===== config.mk =====
export PLATFORM = asap7
export DESIGN_NAME = instr_decoder_irq
export DESIGN_NICKNAME = d
export VERILOG_FILES = /design/src/rtl/instr_decoder_irq.sv
export SDC_FILE = /design/constraint.sdc
export NUM_CORES = 1
export LEC_CHECK = 0
export ABC_AREA = 1
export BUFFER_PORTS_ARGS = -buffer_cell BUFx2_ASAP7_75t_R
export CORE_UTILIZATION = 45
export CORNER = BC
export CTS_BUF_LIST = BUFx16f_ASAP7_75t_R
export DETAILED_ROUTE_END_ITERATION = 8
export PLACE_DENSITY = 0.73
export SLEW_MARGIN = 20
export SYNTH_ARGS = -nofsm -noshare
export SYNTH_HDL_FRONTEND = slang
export SYNTH_SLANG_ARGS = --single-unit
export TNS_END_PERCENT = 50

===== constraint.sdc =====
# times in ps, capacitances in fF
create_clock -name clk -period 229 [get_ports clk]
set_input_delay 11.45 -clock clk [delete_from_list [all_inputs] [get_ports clk]]
set_output_delay 11.45 -clock clk [all_outputs]
set_load 5 [all_outputs]

===== src/rtl/instr_decoder_irq.sv =====
// ---------------------------------------------------------------------------
// instr_decoder_irq
//
// Purpose:
//   Instruction register plus combinational decoder for the 8-bit datapath.
//   It sits between program memory and the datapath/ALU. It also contains a
//   small interrupt engine: a run of TRIG_COUNT consecutive TRIG_OP
//   instructions raises an interrupt request. The request is retired by
//   int_ack, and service ends when RETI_OP reaches the instruction register.
//
// Parameters:
//   TRIG_OP    opcode whose consecutive occurrences raise an interrupt
//   TRIG_COUNT number of consecutive TRIG_OP needed (>= 1)
//   RETI_OP    opcode that ends interrupt service
//   RESET_IR   value loaded into ir on reset (a NOP)
//
// Ports:
//   clk         in   rising-edge clock
//   sync_reset  in   asynchronous, active-high reset
//   next_instr  in   [7:0] instruction from program memory
//   stall       in   hold ir and insert a decode bubble
//   int_ack     in   interrupt acknowledge from the controller
//   ir          out  [7:0] instruction register
//   ir_nibble   out  [3:0] ir[3:0]
//   reg_en      out  [8:0] enables x0,x1,y0,y1,r,m,i,dm,o_reg (bits 0..8)
//   source_sel  out  [3:0] data-bus source select
//   i_sel       out  I operand select
//   x_sel       out  X operand select
//   y_sel       out  Y operand select
//   jmp         out  unconditional jump
//   jmp_nz      out  jump if not zero
//   int_req     out  registered interrupt request (high in PEND)
//   int_busy    out  registered, high in SERVICE
//   int_state   out  [1:0] FSM state: 0 IDLE, 1 PEND, 2 SERVICE
//   run_cnt     out  current trigger run count
//
// Handshake:
//   int_req is a level request. It rises the cycle after the last TRIG_OP of
//   a run occupies ir, and it stays high until int_ack is seen high at a
//   rising edge. At that same edge int_req falls and int_busy rises, and
//   both changes are visible from the next cycle. int_ack is only honoured
//   while a request is pending, and it is honoured even in stalled cycles.
//   int_busy stays high until RETI_OP occupies ir in a non-stalled cycle.
// ---------------------------------------------------------------------------
module instr_decoder_irq #(
    parameter logic [7:0]  TRIG_OP    = 8'hC8,
    parameter int unsigned TRIG_COUNT = 3,
    parameter logic [7:0]  RETI_OP    = 8'hDF,
    parameter logic [7:0]  RESET_IR   = 8'hCF,
    localparam int unsigned CNT_W     = $clog2(TRIG_COUNT + 1)
) (
    input  logic             clk,
    input  logic             sync_reset,
    input  logic [7:0]       next_instr,
    input  logic             stall,
    input  logic             int_ack,
    output logic [7:0]       ir,
    output logic [3:0]       ir_nibble,
    output logic [8:0]       reg_en,
    output logic [3:0]       source_sel,
    output logic             i_sel,
    output logic             x_sel,
    output logic             y_sel,
    output logic             jmp,
    output logic             jmp_nz,
    output logic             int_req,
    output logic             int_busy,
    output logic [1:0]       int_state,
    output logic [CNT_W-1:0] run_cnt
);

    // Register-enable bit positions
    localparam int unsigned EN_X0  = 0;
    localparam int unsigned EN_X1  = 1;
    localparam int unsigned EN_Y0  = 2;
    localparam int unsigned EN_Y1  = 3;
    localparam int unsigned EN_R   = 4;
    localparam int unsigned EN_M   = 5;
    localparam int unsigned EN_I   = 6;
    localparam int unsigned EN_DM  = 7;
    localparam int unsigned EN_OUT = 8;

    // Source-select codes that are not taken straight from ir[2:0]
    localparam logic [3:0] SRC_IMM    = 4'd8;   // immediate / load
    localparam logic [3:0] SRC_SELF   = 4'd9;   // move onto itself
    localparam logic [3:0] SRC_RESET  = 4'd10;  // driven while in reset

    localparam logic [CNT_W-1:0] RUN_LAST = CNT_W'(TRIG_COUNT - 1);

    typedef enum logic [1:0] {
        S_IDLE    = 2'd0,
        S_PEND    = 2'd1,
        S_SERVICE = 2'd2,
        S_BAD     = 2'd3
    } irq_state_t;

    // -----------------------------------------------------------------------
    // Storage
    // -----------------------------------------------------------------------
    logic [7:0]       ir_q;
    irq_state_t       state_q, state_d;
    logic [CNT_W-1:0] run_cnt_q, run_cnt_d;
    logic             int_req_q, int_req_d;
    logic             int_busy_q, int_busy_d;

    // Decoder intermediates (before stall/reset gating)
    logic [8:0]       dec_reg_en;
    logic [3:0]       dec_source_sel;
    logic             dec_jmp;
    logic             dec_jmp_nz;
    logic             dec_i_sel;

    // Maps a 3-bit destination field to its register enable(s).
    // Code 7 writes the data memory and also updates the index register.
    function automatic logic [8:0] dest_enable(input logic [2:0] dest);
        logic [8:0] en;
        en = '0;
        case (dest)
            3'd0: en[EN_X0]  = 1'b1;
            3'd1: en[EN_X1]  = 1'b1;
            3'd2: en[EN_Y0]  = 1'b1;
            3'd3: en[EN_Y1]  = 1'b1;
            3'd4: en[EN_OUT] = 1'b1;
            3'd5: en[EN_M]   = 1'b1;
            3'd6: en[EN_I]   = 1'b1;
            default: begin
                en[EN_DM] = 1'b1;
                en[EN_I]  = 1'b1;
            end
        endcase
        return en;
    endfunction

    // -----------------------------------------------------------------------
    // Instruction register: holds its value during a stall.
    // -----------------------------------------------------------------------
    always_ff @(posedge clk or posedge sync_reset) begin
        if (sync_reset) begin
            ir_q <= RESET_IR;
        end else if (!stall) begin
            ir_q <= next_instr;
        end
    end

    // -----------------------------------------------------------------------
    // Decoder (purely a function of ir_q)
    // -----------------------------------------------------------------------
    always_comb begin
        dec_reg_en     = '0;
        dec_source_sel = '0;
        if (!ir_q[7]) begin
            // Load immediate
            dec_reg_en     = dest_enable(ir_q[6:4]);
            dec_source_sel = SRC_IMM;
        end else if (ir_q[7:6] == 2'b10) begin
            // Register move. Source 7 (data memory) post-updates the index.
            dec_reg_en = dest_enable(ir_q[5:3]);
            if (ir_q[2:0] == 3'd7) begin
                dec_reg_en[EN_I] = 1'b1;
            end
            // A move onto itself selects a special source, except for the
            // output register, which keeps its plain source code 4.
            if (ir_q[5:3] == ir_q[2:0]) begin
                dec_source_sel = (ir_q[2:0] == 3'd4) ? 4'd4 : SRC_SELF;
            end else begin
                dec_source_sel = {1'b0, ir_q[2:0]};
            end
        end else if (ir_q[7:5] == 3'b110) begin
            // ALU operation: the result goes to r
            dec_reg_en[EN_R] = 1'b1;
            dec_source_sel   = {1'b0, ir_q[2:0]};
        end
    end

    assign dec_jmp    = (ir_q[7:4] == 4'b1110);
    assign dec_jmp_nz = (ir_q[7:4] == 4'b1111);
    assign dec_i_sel  = !((ir_q[7:4] == 4'b0110) || (ir_q[7:3] == 5'b10110));

    // Output gating. Reset forces a known, safe bus. A stall suppresses every
    // side effect (writes and jumps) but leaves the operand selects alone.
    always_comb begin
        reg_en     = dec_reg_en;
        source_sel = dec_source_sel;
        jmp        = dec_jmp;
        jmp_nz     = dec_jmp_nz;
        i_sel      = dec_i_sel;
        x_sel      = ir_q[4];
        y_sel      = ir_q[3];
        if (sync_reset) begin
            reg_en     = 9'h1FF;
            source_sel = SRC_RESET;
            jmp        = 1'b0;
            jmp_nz     = 1'b0;
            i_sel      = 1'b0;
            x_sel      = 1'b0;
            y_sel      = 1'b0;
        end else if (stall) begin
            reg_en = '0;
            jmp    = 1'b0;
            jmp_nz = 1'b0;
        end
    end

    // -----------------------------------------------------------------------
    // Interrupt FSM: state register
    // -----------------------------------------------------------------------
    always_ff @(posedge clk or posedge sync_reset) begin
        if (sync_reset) begin
            state_q    <= S_IDLE;
            run_cnt_q  <= '0;
            int_req_q  <= 1'b0;
            int_busy_q <= 1'b0;
        end else begin
            state_q    <= state_d;
            run_cnt_q  <= run_cnt_d;
            int_req_q  <= int_req_d;
            int_busy_q <= int_busy_d;
        end
    end

    // -----------------------------------------------------------------------
    // Interrupt FSM: next state
    // -----------------------------------------------------------------------
    // The FSM looks at ir_q, which is the instruction currently being
    // decoded. A stalled cycle repeats the same ir_q, so it must not count
    // again. The acknowledge is the only exception, because the controller
    // may answer while the pipeline is frozen.
    always_comb begin
        state_d   = state_q;
        run_cnt_d = run_cnt_q;
        case (state_q)
            S_IDLE: begin
                if (!stall) begin
                    if (ir_q == TRIG_OP) begin
                        if (run_cnt_q == RUN_LAST) begin
                            run_cnt_d = '0;
                            state_d   = S_PEND;
                        end else begin
                            run_cnt_d = run_cnt_q + CNT_W'(1);
                        end
                    end else begin
                        run_cnt_d = '0;
                    end
                end
            end
            S_PEND: begin
                run_cnt_d = '0;
                if (int_ack) begin
                    state_d = S_SERVICE;
                end
            end
            S_SERVICE: begin
                // A TRIG_OP seen here, even in the same cycle as RETI_OP,
                // does not start a new run.
                run_cnt_d = '0;
                if (!stall && (ir_q == RETI_OP)) begin
                    state_d = S_IDLE;
                end
            end
            default: begin
                state_d   = S_IDLE;
                run_cnt_d = '0;
            end
        endcase
    end

    // -----------------------------------------------------------------------
    // Interrupt FSM: outputs
    // -----------------------------------------------------------------------
    // The request and busy flags are taken from the next state, so the
    // registered outputs line up exactly with the state they describe.
    always_comb begin
        int_req_d  = (state_d == S_PEND);
        int_busy_d = (state_d == S_SERVICE);
    end

    assign ir        = ir_q;
    assign ir_nibble = ir_q[3:0];
    assign int_req   = int_req_q;
    assign int_busy  = int_busy_q;
    assign int_state = state_q;
    assign run_cnt   = run_cnt_q;

endmodule


After elaboration in Yosys (flattened, before gate mapping):

Index checks and enable logic that the tools add are counted.

* input bits: 12
* flip-flop bits (word level): 14
* word-level logic and storage cells: 93
* output and inout port bits: 36

* equality and inequality tests: 29
* reductions and logical operators: 11
* $add $sub $neg: 1
* mux-type cells: 47

Operators by type and width (number)
* $mux W4: 7
* $eq A3 B3 Y1 const B: 9
* $mux W9: 3
* $mux W1: 26
* $mux W2: 9
* $eq A8 B8 Y1 const B: 2
* $reduce_or A7 Y1: 2
* $eq A3 B2 Y1 const B: 4
* $reduce_or A6 Y1: 2
* $eq A2 B2 Y1 const B: 4
* $eq A4 B4 Y1 const B: 2
* $eq A3 B1 Y1 const B: 2
* $logic_not A3 Y1: 2
* $pmux W2 S3: 1
* $eq A5 B5 Y1 const B: 1
* $eq A2 B1 Y1 const B: 2
* $eq A4 B3 Y1 const B: 1
* $eq A3 B3 Y1: 1
* $mux W3: 1
* $add A2 B1 Y2 const B: 1
* $logic_not A1 Y1: 2
* $logic_not A2 Y1: 1
* $ne A2 B2 Y1 const B: 1
* $logic_and A1 B1 Y1: 1
* $logic_or A1 B1 Y1: 1

Longest topological paths before layout:

Gate-level depths: netlist of run 1.

* depth after elaboration: 8
* depth in mapped cells: 6
* depth with buffers taken out: 6

Worst setup path after synthesis of run 1:

No wires, ideal clock.

* kind: reg2out
* from: register ir_q[6] (netlist: ir[6])
* to: output port source_sel[0]
* cell stages (with the launch flop): 7
* arrival time: 151.5 ps
* data required time: 217.6 ps
* path buffers: 0
* path slack: 66.1 ps
* cells stage by stage: DFFASRHQNx1 INVx6 NOR2x2 INVx4 AOI21x1 NAND2x2 AOI21x1

* word-level cells in the longest chain between the ends: 5
* elaborated cells on any way between the ends: 6
* classes of those cells: 2 x eq/ne; 4 x mux

Ends and longest elaborated chain
* start, declared: line 100 `logic [7:0] ir_q;`
* start signal, assigned: line 141 `ir_q <= next_instr;`
* $eq A3 B3 Y1: line 168 `end else if (ir_q[7:5] == 3'b110) begin`
* $mux W3: line 168
* $mux W4 (*): line 155 `end else if (ir_q[7:6] == 2'b10) begin`
* $mux W4 (*): line 151 `if (!ir_q[7]) begin`
* $mux W4 (*): line 189 `if (sync_reset) begin`
* end, declared: line 60 `output logic [3:0] source_sel,`

Mark *: on every way between the ends. The rest lies on a longest branch, timed or not.

Worst setup path in the final report of run 1:

* from: register ir_q[7] (netlist: ir[7])
* to: output port source_sel[0]

* word-level cells in the longest chain between the ends: 5
* elaborated cells on any way between the ends: 6
* classes of those cells: 2 x eq/ne; 4 x mux

Ends and longest elaborated chain (line)
* $eq A3 B3 Y1: 168
* $mux W3: 168
* $mux W4: 155
* $mux W4 (*): 151
* $mux W4 (*): 189

Marked as above.

==> flow_metrics.py, run 1 <==
metrics = {
    "clocking": {
        "postCtsSetupBuffers": 0,
        "insertion_delay_ps": 27,
        "cts_buffers": 3,
        "cts_tree": "done",
        "cts_root_buffer": "BUFx16f",
        "clock_path_buffers": 2,
        "htreeDepth": 1,
        "clk_pin_slew_worst_paths_ps": 7,
        "clkSinkCount": 12,
        "post_cts_resized": 0,
    },
    "worst_setup_path": {
        "crit_top_cell": "AOI21x1",
        "end_kind": "primary output",
        "slowest_stage": "DFFASRHQNx1",
        "r2r_cells": 6,
        "slowest_delay_ps": 69,
        "cp.required_ps": 218,
        "startpoint_type": "flip-flop",
        "cp_max_fo": 7,
        "rrSetupSlack_ps": 62,
        "worstReg2RegEnd": "run_cnt[0]$_DFFE_PP0P_",
        "crit_arrival_ps": 199,
        "path_cells": "NOR2x2 -> INVx4 -> AOI21x1 -> NAND2x2 -> AOI21x1 -> BUFx2",
        "critPathKind": "flip-flop to primary output",
        "r2r-start": "ir[4]$_DFFE_PP0N_",
    },
    "cells_and_area": {
        "final_nets": 213,
        "drive_gt1_frac": 0.445,
        "final_cell_area_um2": 23.0,
        "diodes": 0,
        "area_growth_pct": 28.3,
    },
    "route": {
        "wl_m2_um": 141,
        "final_antenna_net_count": 0,
        "finalWirelength_um": 378,
        "wl_m3_um": 189,
        "dr.first_iter.drc_count": 11,
        "vias_per_cell": 5.66,
        "drc": 0,
        "avgRoutedWirePerCell_um": 1.54,
        "first_pass_iters": 2,
        "wl_m4_um": 22,
        "vias": 1393,
    },
    "grt": {
        "grt-ovfl-total": 0,
        "grt_max_degree": 24,
        "grt_pass1_vias": 1360,
        "grtUsageTotal": 0.0707,
        "grt_pass1_wl_um": 621,
    },
    "yosys": {
        "avgSynthCellArea_um2": 0.126,
        "syn_area_um2": 17.9,
        "yosysSeqAreaShare": 0.254,
        "yosysWarningCount": 1,
        "synth_cells": 142,
        "ys_ff_latch": 12,
        "ys_types": 29,
    },
    "power": {
        "ir_worst_vdd_mv": 7.01,
        "leakage_uw": 0.0125,
        "power_density_mw_per_mm2": 16200,
    },
    "sta": {
        "setup-tns-final_ps": 0,
        "slew_viol_final": 0,
        "final_hold_viol_count": 0,
        "max_freq_mhz": 4750,
        "grt_setup_unrepaired": "false",
        "worstMarginPinSlew_ps": 75.7,
        "finalSetupViolCount": 0,
        "post-route-period-util": 0.920,
        "skew_ps": 0.982,
        "post-route-min-period_ps": 211,
        "timing.slew.headroom": 0.764,
    },
    "floorplan": {
        "floorplan.initialDensity": 0.460,
        "chipHeight_um": 8.31,
        "io_pins": 48,
        "die-width_um": 8.31,
        "num_rows": 23,
        "dieArea_um2": 69.0,
        "core_um2": 38.9,
    },
    "min_path": {
        "min_delay_path_depth": 3,
        "holdPathEnd": "int_state[0]$_DFF_PP0_",
        "hp-class": "input port to flip-flop",
        "worstHoldStart": "int_ack",
    },
    "run_status": {
        "status": "finished clean",
    },
    "place": {
        "placedInstanceArea_um2": 21.3,
        "dp_hpwl_um": 305,
        "io_buffers": 47,
        "gp_congestion": 0.470,
    },
    "job": {
        "maxCapViolations": 0,
    },
}
## where the power goes
part	leakage, µW	internal [µW]	total (µW)	switching, µW
clock	0.00101	121	159	38.2
combinational	0.0102	49.9	135	84.7
sequential	0.00134	63.6	78.2	14.6
total	0.0125	234	372	138
## layout by cell type, fill, tap and decap left out, types with 2 or more instances in the layout
cell type / n
NOR2x2: 3
AND2x2: 10
INVx2: 5
NOR2x1: 16
INVx1: 10
TIEHIx1: 12
OR2x2: 2
BUFx16f: 3
AOI21x1: 4
BUFx3: 2
AOI22x1: 7
BUFx2: 56
INVx4: 2
NAND2x2: 2
NAND3x1: 2
OAI21x1: 13
AND3x1: 7
AO21x1: 12
XNOR2x1: 3
NAND2x1: 11
DFFASRHQNx1: 12
## registers in the layout, indices dropped and copies added, names as in the netlist
signal and flops:
int_state 1, run_cnt 2, ir 8, int_busy 1
## metal layers
metal,part of all wire,GRT usage,vias to the layer above
M5,0.066,0.0352,0
M4,0.058,0.0177,27
M6,0,0,0
M3,0.50,0.145,62
M1,-,-,548
M2,0.37,0.147,756
M7,0,0,-
## worst max-delay path, delay by kind of cell, from the launching register on
| kind | cells | cell delay, ps |
|---|---|---|
| AO/OA/AOI/OAI | 2 | 20 |
| buffers and inverters | 2 | 31 |
| flip-flops | 1 | 69 |
| AND/OR/NAND/NOR | 2 | 48 |
## layout make-up
class	instances	area, µm²
Tie cell	12	0.525
Fill cell	204	15.9
Sequential cell	12	4.55
Inverter	19	1.18
Timing Repair Buffer	58	4.26
Multi-Input combinational cell	95	10.1
Clock inverter	1	0.0583
Clock buffer	3	0.962
Tap cell	46	1.34
## cell usage after synthesis
cell type    number  share of area
BUFx4f            2          0.013
INVx8             1         0.0081
INVx6             1         0.0065
NAND2x1          11          0.054
INVx4             2         0.0098
OAI22x1           1         0.0081
OAI21x1          13          0.085
BUFx6f            3          0.024
TIEHIx1           1         0.0024
BUFx2             7          0.029
OR2x2             2         0.0098
AOI21x1           4          0.026
NOR2x1           16          0.078
XNOR2x1           3          0.029
AOI221x1          1          0.011
BUFx16f           1          0.018
INVx1            10          0.024
AND3x2            1         0.0057
INVx3             1         0.0041
NAND2x2           2          0.016
BUFx12f           2          0.029
NAND3x1           2          0.018
AND2x2           10          0.049
INVx2             4          0.013
AO21x1           12          0.059
DFFASRHQNx1      12           0.25
AOI22x1           7          0.057
AND3x1            7          0.034
NOR2x2            3          0.024
## stage by stage
step / worst slack (ps) / util / hold WS [ps] / power (µW) / cells
after global routing: 13.4 / 0.591 / 2.74 / 382 / 246
after global placement: 50.8 / 0.548 / 20.0 / 209 / 233
after detailed placement: 48.0 / 0.548 / 20.3 / 210 / 233
after CTS: 18.0 / 0.591 / 2.46 / 374 / 246
after floorplan: 66.1 / - / 6.48 / 197 / 153
final: 18.4 / 0.591 / 3.11 / 372 / 246
## logic make-up (layout without fill, tap and decap cells)
group,count (synthesis),in the layout,share of synthesized area
DFF,12,12,0.254
other,1,12,0.00244
AOI/OAI and AO/OA,38,38,0.246
xor gates and xnor gates,3,3,0.0293
and+or+nand+nor,54,54,0.289
buffers and inverters,34,81,0.179
## how the worst max path moves through the flow
stage,end,slack (ps),depth (start not counted),from
2_1_floorplan,source_sel[0],66,6,ir[6]$_DFFE_PP1N_
3_5_place_dp,source_sel[0],48,6,ir[7]$_DFFE_PP1N_
4_1_cts,source_sel[0],18,6,ir[7]$_DFFE_PP1N_
6_report,source_sel[0],18,6,ir[7]$_DFFE_PP1N_
5_1_grt,source_sel[0],13,6,ir[7]$_DFFE_PP1N_
3_3_place_gp,source_sel[1],51,6,ir[7]$_DFFE_PP1N_
## repair_timing
item	CTS	global route
hold buffers	9	0
endpoints found under the hold margin	9	0
setup endpoints to repair	0	0
Power figures use the tool's default switching activity.
==> inputs of run 2 (changes only) <==
--- a/config.mk
+++ b/config.mk
@@ -10,8 +10,9 @@
 export CORE_UTILIZATION = 45
 export CORNER = BC
 export CTS_BUF_LIST = BUFx16f_ASAP7_75t_R
+export CTS_CLUSTER_SIZE = 28
 export DETAILED_ROUTE_END_ITERATION = 8
-export PLACE_DENSITY = 0.73
+export PLACE_DENSITY = 0.76
 export SLEW_MARGIN = 20
 export SYNTH_ARGS = -nofsm -noshare
 export SYNTH_HDL_FRONTEND = slang
==> constraint.sdc (replaced) <==
# times in ps, capacitances in fF
create_clock -name clk -period 185 [get_ports clk]
set_input_delay 9.25 -clock clk [delete_from_list [all_inputs] [get_ports clk]]
set_output_delay 9.25 -clock clk [all_outputs]
set_load 5 [all_outputs]
==> run 2 against run 1 <==
The run now ends with negative setup slack unresolved; combinational power up 53%; clock power grew 24%; routed wire length is 5.0% higher; via count up 8.1%; final cell count increased by 8.9%; critical path depth did not move; first-iteration DRC count down 91%; sequential power increased by 12%; critical path type unchanged; critical endpoint unchanged.
==> flow_metrics.py, run 2 (synthesis results as in run 1) <==
metrics = {
    "grt": {
        "grt-ovfl-total": 0,
        "grt_max_degree": 21,
        "grt_pass1_wl_um": 645,
        "grt_pass1_vias": 1449,
        "grtUsageTotal": 0.0720,
    },
    "run_status": {
        "status": "complete, but fails checks",
        "violations": "negative setup slack",
    },
    "min_path": {
        "hp-class": "input port to flip-flop",
    },
    "worst_setup_path": {
        "startpoint_type": "flip-flop",
        "cp.required_ps": 176,
        "cp_max_fo": 4,
        "crit_arrival_ps": 178,
        "end_kind": "primary output",
        "critPathKind": "flip-flop to primary output",
    },
    "floorplan": {
        "floorplan.initialDensity": 0.460,
        "chipHeight_um": 8.31,
        "core_um2": 38.9,
        "dieArea_um2": 69.0,
        "die-width_um": 8.31,
        "io_pins": 48,
        "num_rows": 23,
    },
    "place": {
        "post-place-ws_ps": 14.4,
        "placedInstanceArea_um2": 21.9,
        "io_buffers": 47,
        "gp_congestion": 0.465,
        "dp.cells": 240,
        "dp_hpwl_um": 313,
    },
    "cells_and_area": {
        "area_growth_pct": 41.4,
        "largest_register_ffs": 8,
        "multiInputGateArea_um2": 10.2,
        "diodes": 0,
        "final_cell_area_um2": 25.3,
        "final_cell_mix": "BUFx2, BUFx3, NOR2x1",
        "final_nets": 235,
        "fillers": 179,
        "drive_gt1_frac": 0.523,
        "instances_no_fill": 268,
        "register_area_um2": 4.55,
        "final_common_cell": "BUFx2",
    },
    "clocking": {
        "clk_pin_slew_worst_paths_ps": 7,
        "clkSinkCount": 12,
        "htreeDepth": 1,
        "cts_root_buffer": "BUFx16f",
        "cts_tree": "done",
        "clock_path_buffers": 2,
        "insertion_delay_ps": 27,
        "cts_buffers": 3,
    },
    "route": {
        "finalWirelength_um": 397,
        "first_pass_iters": 2,
        "final_antenna_net_count": 0,
        "avgRoutedWirePerCell_um": 1.48,
        "vias": 1506,
        "dr.first_iter.drc_count": 1,
        "drc": 0,
        "vias_per_cell": 5.62,
    },
    "sta": {
        "finalSetupViolCount": 1,
        "timing.slew.headroom": 0.826,
        "skew_ps": 1.24,
        "post-route-period-util": 1.01,
        "final_hold_viol_count": 0,
        "grt_setup_unrepaired": "true",
        "max_freq_mhz": 5330,
        "setup_slack_ps": -2.62,
        "post-route-min-period_ps": 188,
        "slew_viol_final": 0,
        "worstMarginPinSlew_ps": 55.8,
    },
    "power": {
        "power_density_mw_per_mm2": 19400,
        "leakage_uw": 0.0147,
        "ir_worst_vdd_mv": 6.68,
    },
    "job": {
        "maxCapViolations": 0,
    },
}
==> run 2: changes by cell type in the layout (fill, tap and decap cells not counted), sizes merged <==
cell and change:
BUF +22
==> run 2: metal layers <==
metal | routed length [µm] | part of all wire | global-route usage
M7 | 0 | 0 | 0
M6 | 0 | 0 | 0
M5 | 23 | 0.058 | 0.0333
M4 | 34 | 0.086 | 0.0201
M3 | 209 | 0.53 | 0.155
M2 | 129 | 0.32 | 0.142
==> run 2: stage by stage <==
step	total power [µW]	utilization	hold slack, ps	setup TNS, ps
6_report	491	0.651	1.17	-2.62
5_1_grt	503	0.651	1.41	-5.02
4_1_cts	476	0.623	0.504	-2.98
3_5_place_dp	266	0.563	18.1	0
3_3_place_gp	265	0.563	17.8	0
2_1_floorplan	243	-	4.28	0
==> run 2: where the power goes <==
part | total, µW | internal, µW | leakage (µW) | switching, µW
clock | 197 | 149 | 0.00101 | 47.5
combinational | 207 | 84.9 | 0.0123 | 122
sequential | 87.2 | 78.7 | 0.00134 | 8.43
total | 491 | 313 | 0.0147 | 178
==> run 2: final timing paths <==
path | slack, ps | cells after the start | start | endpoint
max | -3 | 6 | ir[2]$_DFFE_PP1N_ | source_sel[0]
min | 1 | 3 | int_ack | int_state[0]$_DFF_PP0_
max reg2reg | 31 | 5 | ir[3]$_DFFE_PP1N_ | run_cnt[1]$_DFFE_PP0P_
min in group asynchronous | 5 | 2 | sync_reset | run_cnt[1]$_DFFE_PP0P_
min reg2reg | 54 | 2 | run_cnt[0]$_DFFE_PP0P_ | run_cnt[1]$_DFFE_PP0P_
max in group asynchronous | 123 | 3 | sync_reset | ir[1]$_DFFE_PP1N_
==> run 2: critical path, stage by stage, from the launching register on <==
cell         delay, ps
DFFASRHQNx1         56
XNOR2x1             23
NAND3x1             20
INVx2               10
NAND2x2             13
AOI21x1              9
BUFx3               18
==> run 2: layout make-up <==
class | instances | share of cell area
Inverter | 19 | 0.0478
Clock buffer | 3 | 0.0380
Sequential cell | 12 | 0.180
Multi-Input combinational cell | 95 | 0.403
Clock inverter | 1 | 0.00230
Tie cell | 12 | 0.0207
Tap cell | 46 | 0.0530
Timing Repair Buffer | 80 | 0.256
==> run 2: what timing repair did <==
| item | CTS | global route |
|---|---|---|
| setup buffers | 6 | 9 |
| pin swaps | 0 | 2 |
| endpoints found under the hold margin | 9 | 0 |
| setup endpoints to repair | 14 | 11 |
| resized for setup | 0 | 15 |
| hold buffers | 9 | 0 |
==> inputs of run 3 (changes only) <==
--- a/config.mk
+++ b/config.mk
@@ -6,13 +6,13 @@
 export NUM_CORES = 1
 export LEC_CHECK = 0
 export ABC_AREA = 1
-export BUFFER_PORTS_ARGS = -buffer_cell BUFx2_ASAP7_75t_R
 export CORE_UTILIZATION = 45
 export CORNER = BC
 export CTS_BUF_LIST = BUFx16f_ASAP7_75t_R
 export CTS_CLUSTER_SIZE = 28
 export DETAILED_ROUTE_END_ITERATION = 8
-export PLACE_DENSITY = 0.76
+export DONT_BUFFER_PORTS = 1
+export SETUP_SLACK_MARGIN = 10.0
 export SLEW_MARGIN = 20
 export SYNTH_ARGS = -nofsm -noshare
 export SYNTH_HDL_FRONTEND = slang
==> run 3 against run 2 <==
Via count down 11%; count of clock-buffer cells in the layout unchanged; the run ends with negative hold slack unresolved; sequential cell count unchanged; non-clock buffer count down 30; sequential power down 1%; hold slack worse by 1.7 ps; routed wire length down 4.5%.
==> flow_metrics.py, run 3 (synthesis results as in run 1) <==
metrics = {
    "sta": {
        "grt_setup_unrepaired": "true",
        "final_hold_viol_count": 1,
        "max_freq_mhz": 5770,
        "timing.slew.headroom": 0.709,
        "worstMarginPinSlew_ps": 93.0,
        "setup-tns-final_ps": 0,
        "slew_viol_final": 0,
        "post-route-min-period_ps": 173,
        "finalSetupViolCount": 0,
        "skew_ps": 0.915,
        "post-route-period-util": 0.936,
        "holdWs_ps": -0.561,
    },
    "floorplan": {
        "dieArea_um2": 69.0,
        "core_um2": 38.9,
        "chipHeight_um": 8.31,
        "floorplan.initialDensity": 0.460,
        "num_rows": 23,
        "die-width_um": 8.31,
        "io_pins": 48,
    },
    "cells_and_area": {
        "drive_gt1_frac": 0.432,
        "final_nets": 205,
        "largest_register_ffs": 8,
        "area_growth_pct": 29.7,
        "register_area_um2": 4.55,
        "final_common_cell": "BUFx3",
        "fin_util": 0.597,
        "fillers": 222,
        "final_cell_mix": "BUFx3, BUFx2, NOR2x1",
        "diodes": 0,
        "multiInputGateArea_um2": 10.2,
    },
    "clocking": {
        "clkSinkCount": 12,
        "cts_tree": "done",
        "cts_buffers": 3,
        "insertion_delay_ps": 28,
        "cts_root_buffer": "BUFx16f",
        "htreeDepth": 1,
        "clk_pin_slew_worst_paths_ps": 7,
        "clock_path_buffers": 2,
    },
    "min_path": {
        "hp-class": "input port to flip-flop",
        "min_delay_path_depth": 3,
    },
    "power": {
        "p_sw_frac": 0.362,
        "p_clk_frac": 0.418,
        "intPower_uw": 303,
        "leakage_uw": 0.0132,
        "power_frac_seq": 0.181,
        "power_density_mw_per_mm2": 20500,
        "p_switching_uw": 172,
        "ir_worst_vdd_mv": 7.36,
        "finalPower_uw": 476,
        "combPwrFrac": 0.401,
    },
    "route": {
        "vias_per_cell": 5.66,
        "avgRoutedWirePerCell_um": 1.59,
        "first_pass_iters": 2,
        "drc": 0,
        "finalWirelength_um": 379,
        "vias": 1347,
        "final_antenna_net_count": 0,
        "dr.first_iter.drc_count": 9,
    },
    "worst_setup_path": {
        "end_kind": "primary output",
        "path_cells": "BUFx3 -> INVx2 -> AND3x1 -> AOI221x1",
        "r2r_cells": 7,
        "slowest_stage": "DFFASRHQNx1",
        "cp_max_fo": 4,
        "crit_arrival_ps": 164,
        "startpoint_type": "flip-flop",
        "cp.required_ps": 176,
        "critPathKind": "flip-flop to primary output",
        "slowest_delay_ps": 42,
    },
    "job": {
        "maxCapViolations": 0,
    },
    "place": {
        "io_buffers": 0,
        "gp_congestion": 0.480,
        "dp_hpwl_um": 288,
    },
    "grt": {
        "grtUsageTotal": 0.0708,
        "grt_pass1_wl_um": 627,
        "grt_pass1_vias": 1364,
        "grt-ovfl-total": 0,
        "grt_max_degree": 21,
    },
    "run_status": {
        "status": "complete, but fails checks",
        "violations": "negative hold slack",
    },
}
run 3: changes by cell type in the layout (fill, tap and decap cells not counted), moves of 2 or more:
cell,change
BUFx3,-4
AND3x2,-2
BUFx2,-28
BUFx6f,+2
run 3: power by group through the flow:
stage	Sequential, µW	Combinational [µW]	Clock (µW)
after detailed placement	94.9	147	0
after global placement	94.6	146	0
after CTS	86.1	190	199
after global routing	86.6	198	202
final	86.1	191	199
after floorplan	89.2	154	0
run 3: worst paths after layout:
check,startpoint,to,slack (ps)
worst min register to register,run_cnt[0]$_DFFE_PP0P_,run_cnt[1]$_DFFE_PP0P_,55
worst max register to register,ir[3]$_DFFE_PP1N_,int_state[0]$_DFF_PP0_,21
min in group asynchronous,sync_reset,run_cnt[0]$_DFFE_PP0P_,1
max in group asynchronous,sync_reset,ir[3]$_DFFE_PP1N_,121
worst min-delay path,stall,run_cnt[0]$_DFFE_PP0P_,-0.6
worst max-delay path,ir[5]$_DFFE_PP0N_,i_sel,12
run 3: metrics by stage:
stage               std cells  area (µm²)  worst slack (ps)
floorplan                 153        18.4              24.3
global placement          198        18.9              25.2
detailed placement        198        18.9              23.8
CTS                       238        23.1              10.8
global route              238        23.2              7.89
finish                    238        23.2              11.7
run 3: critical path: cells and delay by family (launching register included):
kind,cells,cell delay [ps]
AOI/OAI and AO/OA,1,33
buffers and inverters,2,31
DFF,1,42
and+or+nand+nor,1,29
run 3: area by class of cell:
type                            count  area share
Sequential cell                    12       0.196
Tie cell                           12      0.0226
Multi-Input combinational cell     95       0.440
Clock inverter                      1     0.00251
Tap cell                           46      0.0578
Clock buffer                        3      0.0414
Inverter                           19      0.0515
Timing Repair Buffer               50       0.188
run 3: timing repair:
| item | CTS | global route |
|---|---|---|
| hold endpoints to repair | 16 | 0 |
| hold buffers | 20 | 0 |
| endpoints found under the setup margin | 16 | 8 |
| setup buffers | 16 | 0 |
| pin swaps | 3 | 2 |
| resized for setup | 4 | 2 |
run 3: metal layers:
layer / up-vias / track usage / wire [µm]
M1: 531 / - / -
M2: 710 / 0.142 / 131
M3: 73 / 0.157 / 200
M4: 33 / 0.0238 / 30
M5: 0 / 0.0199 / 17
M6: 0 / 0 / 0
M7: - / 0 / 0
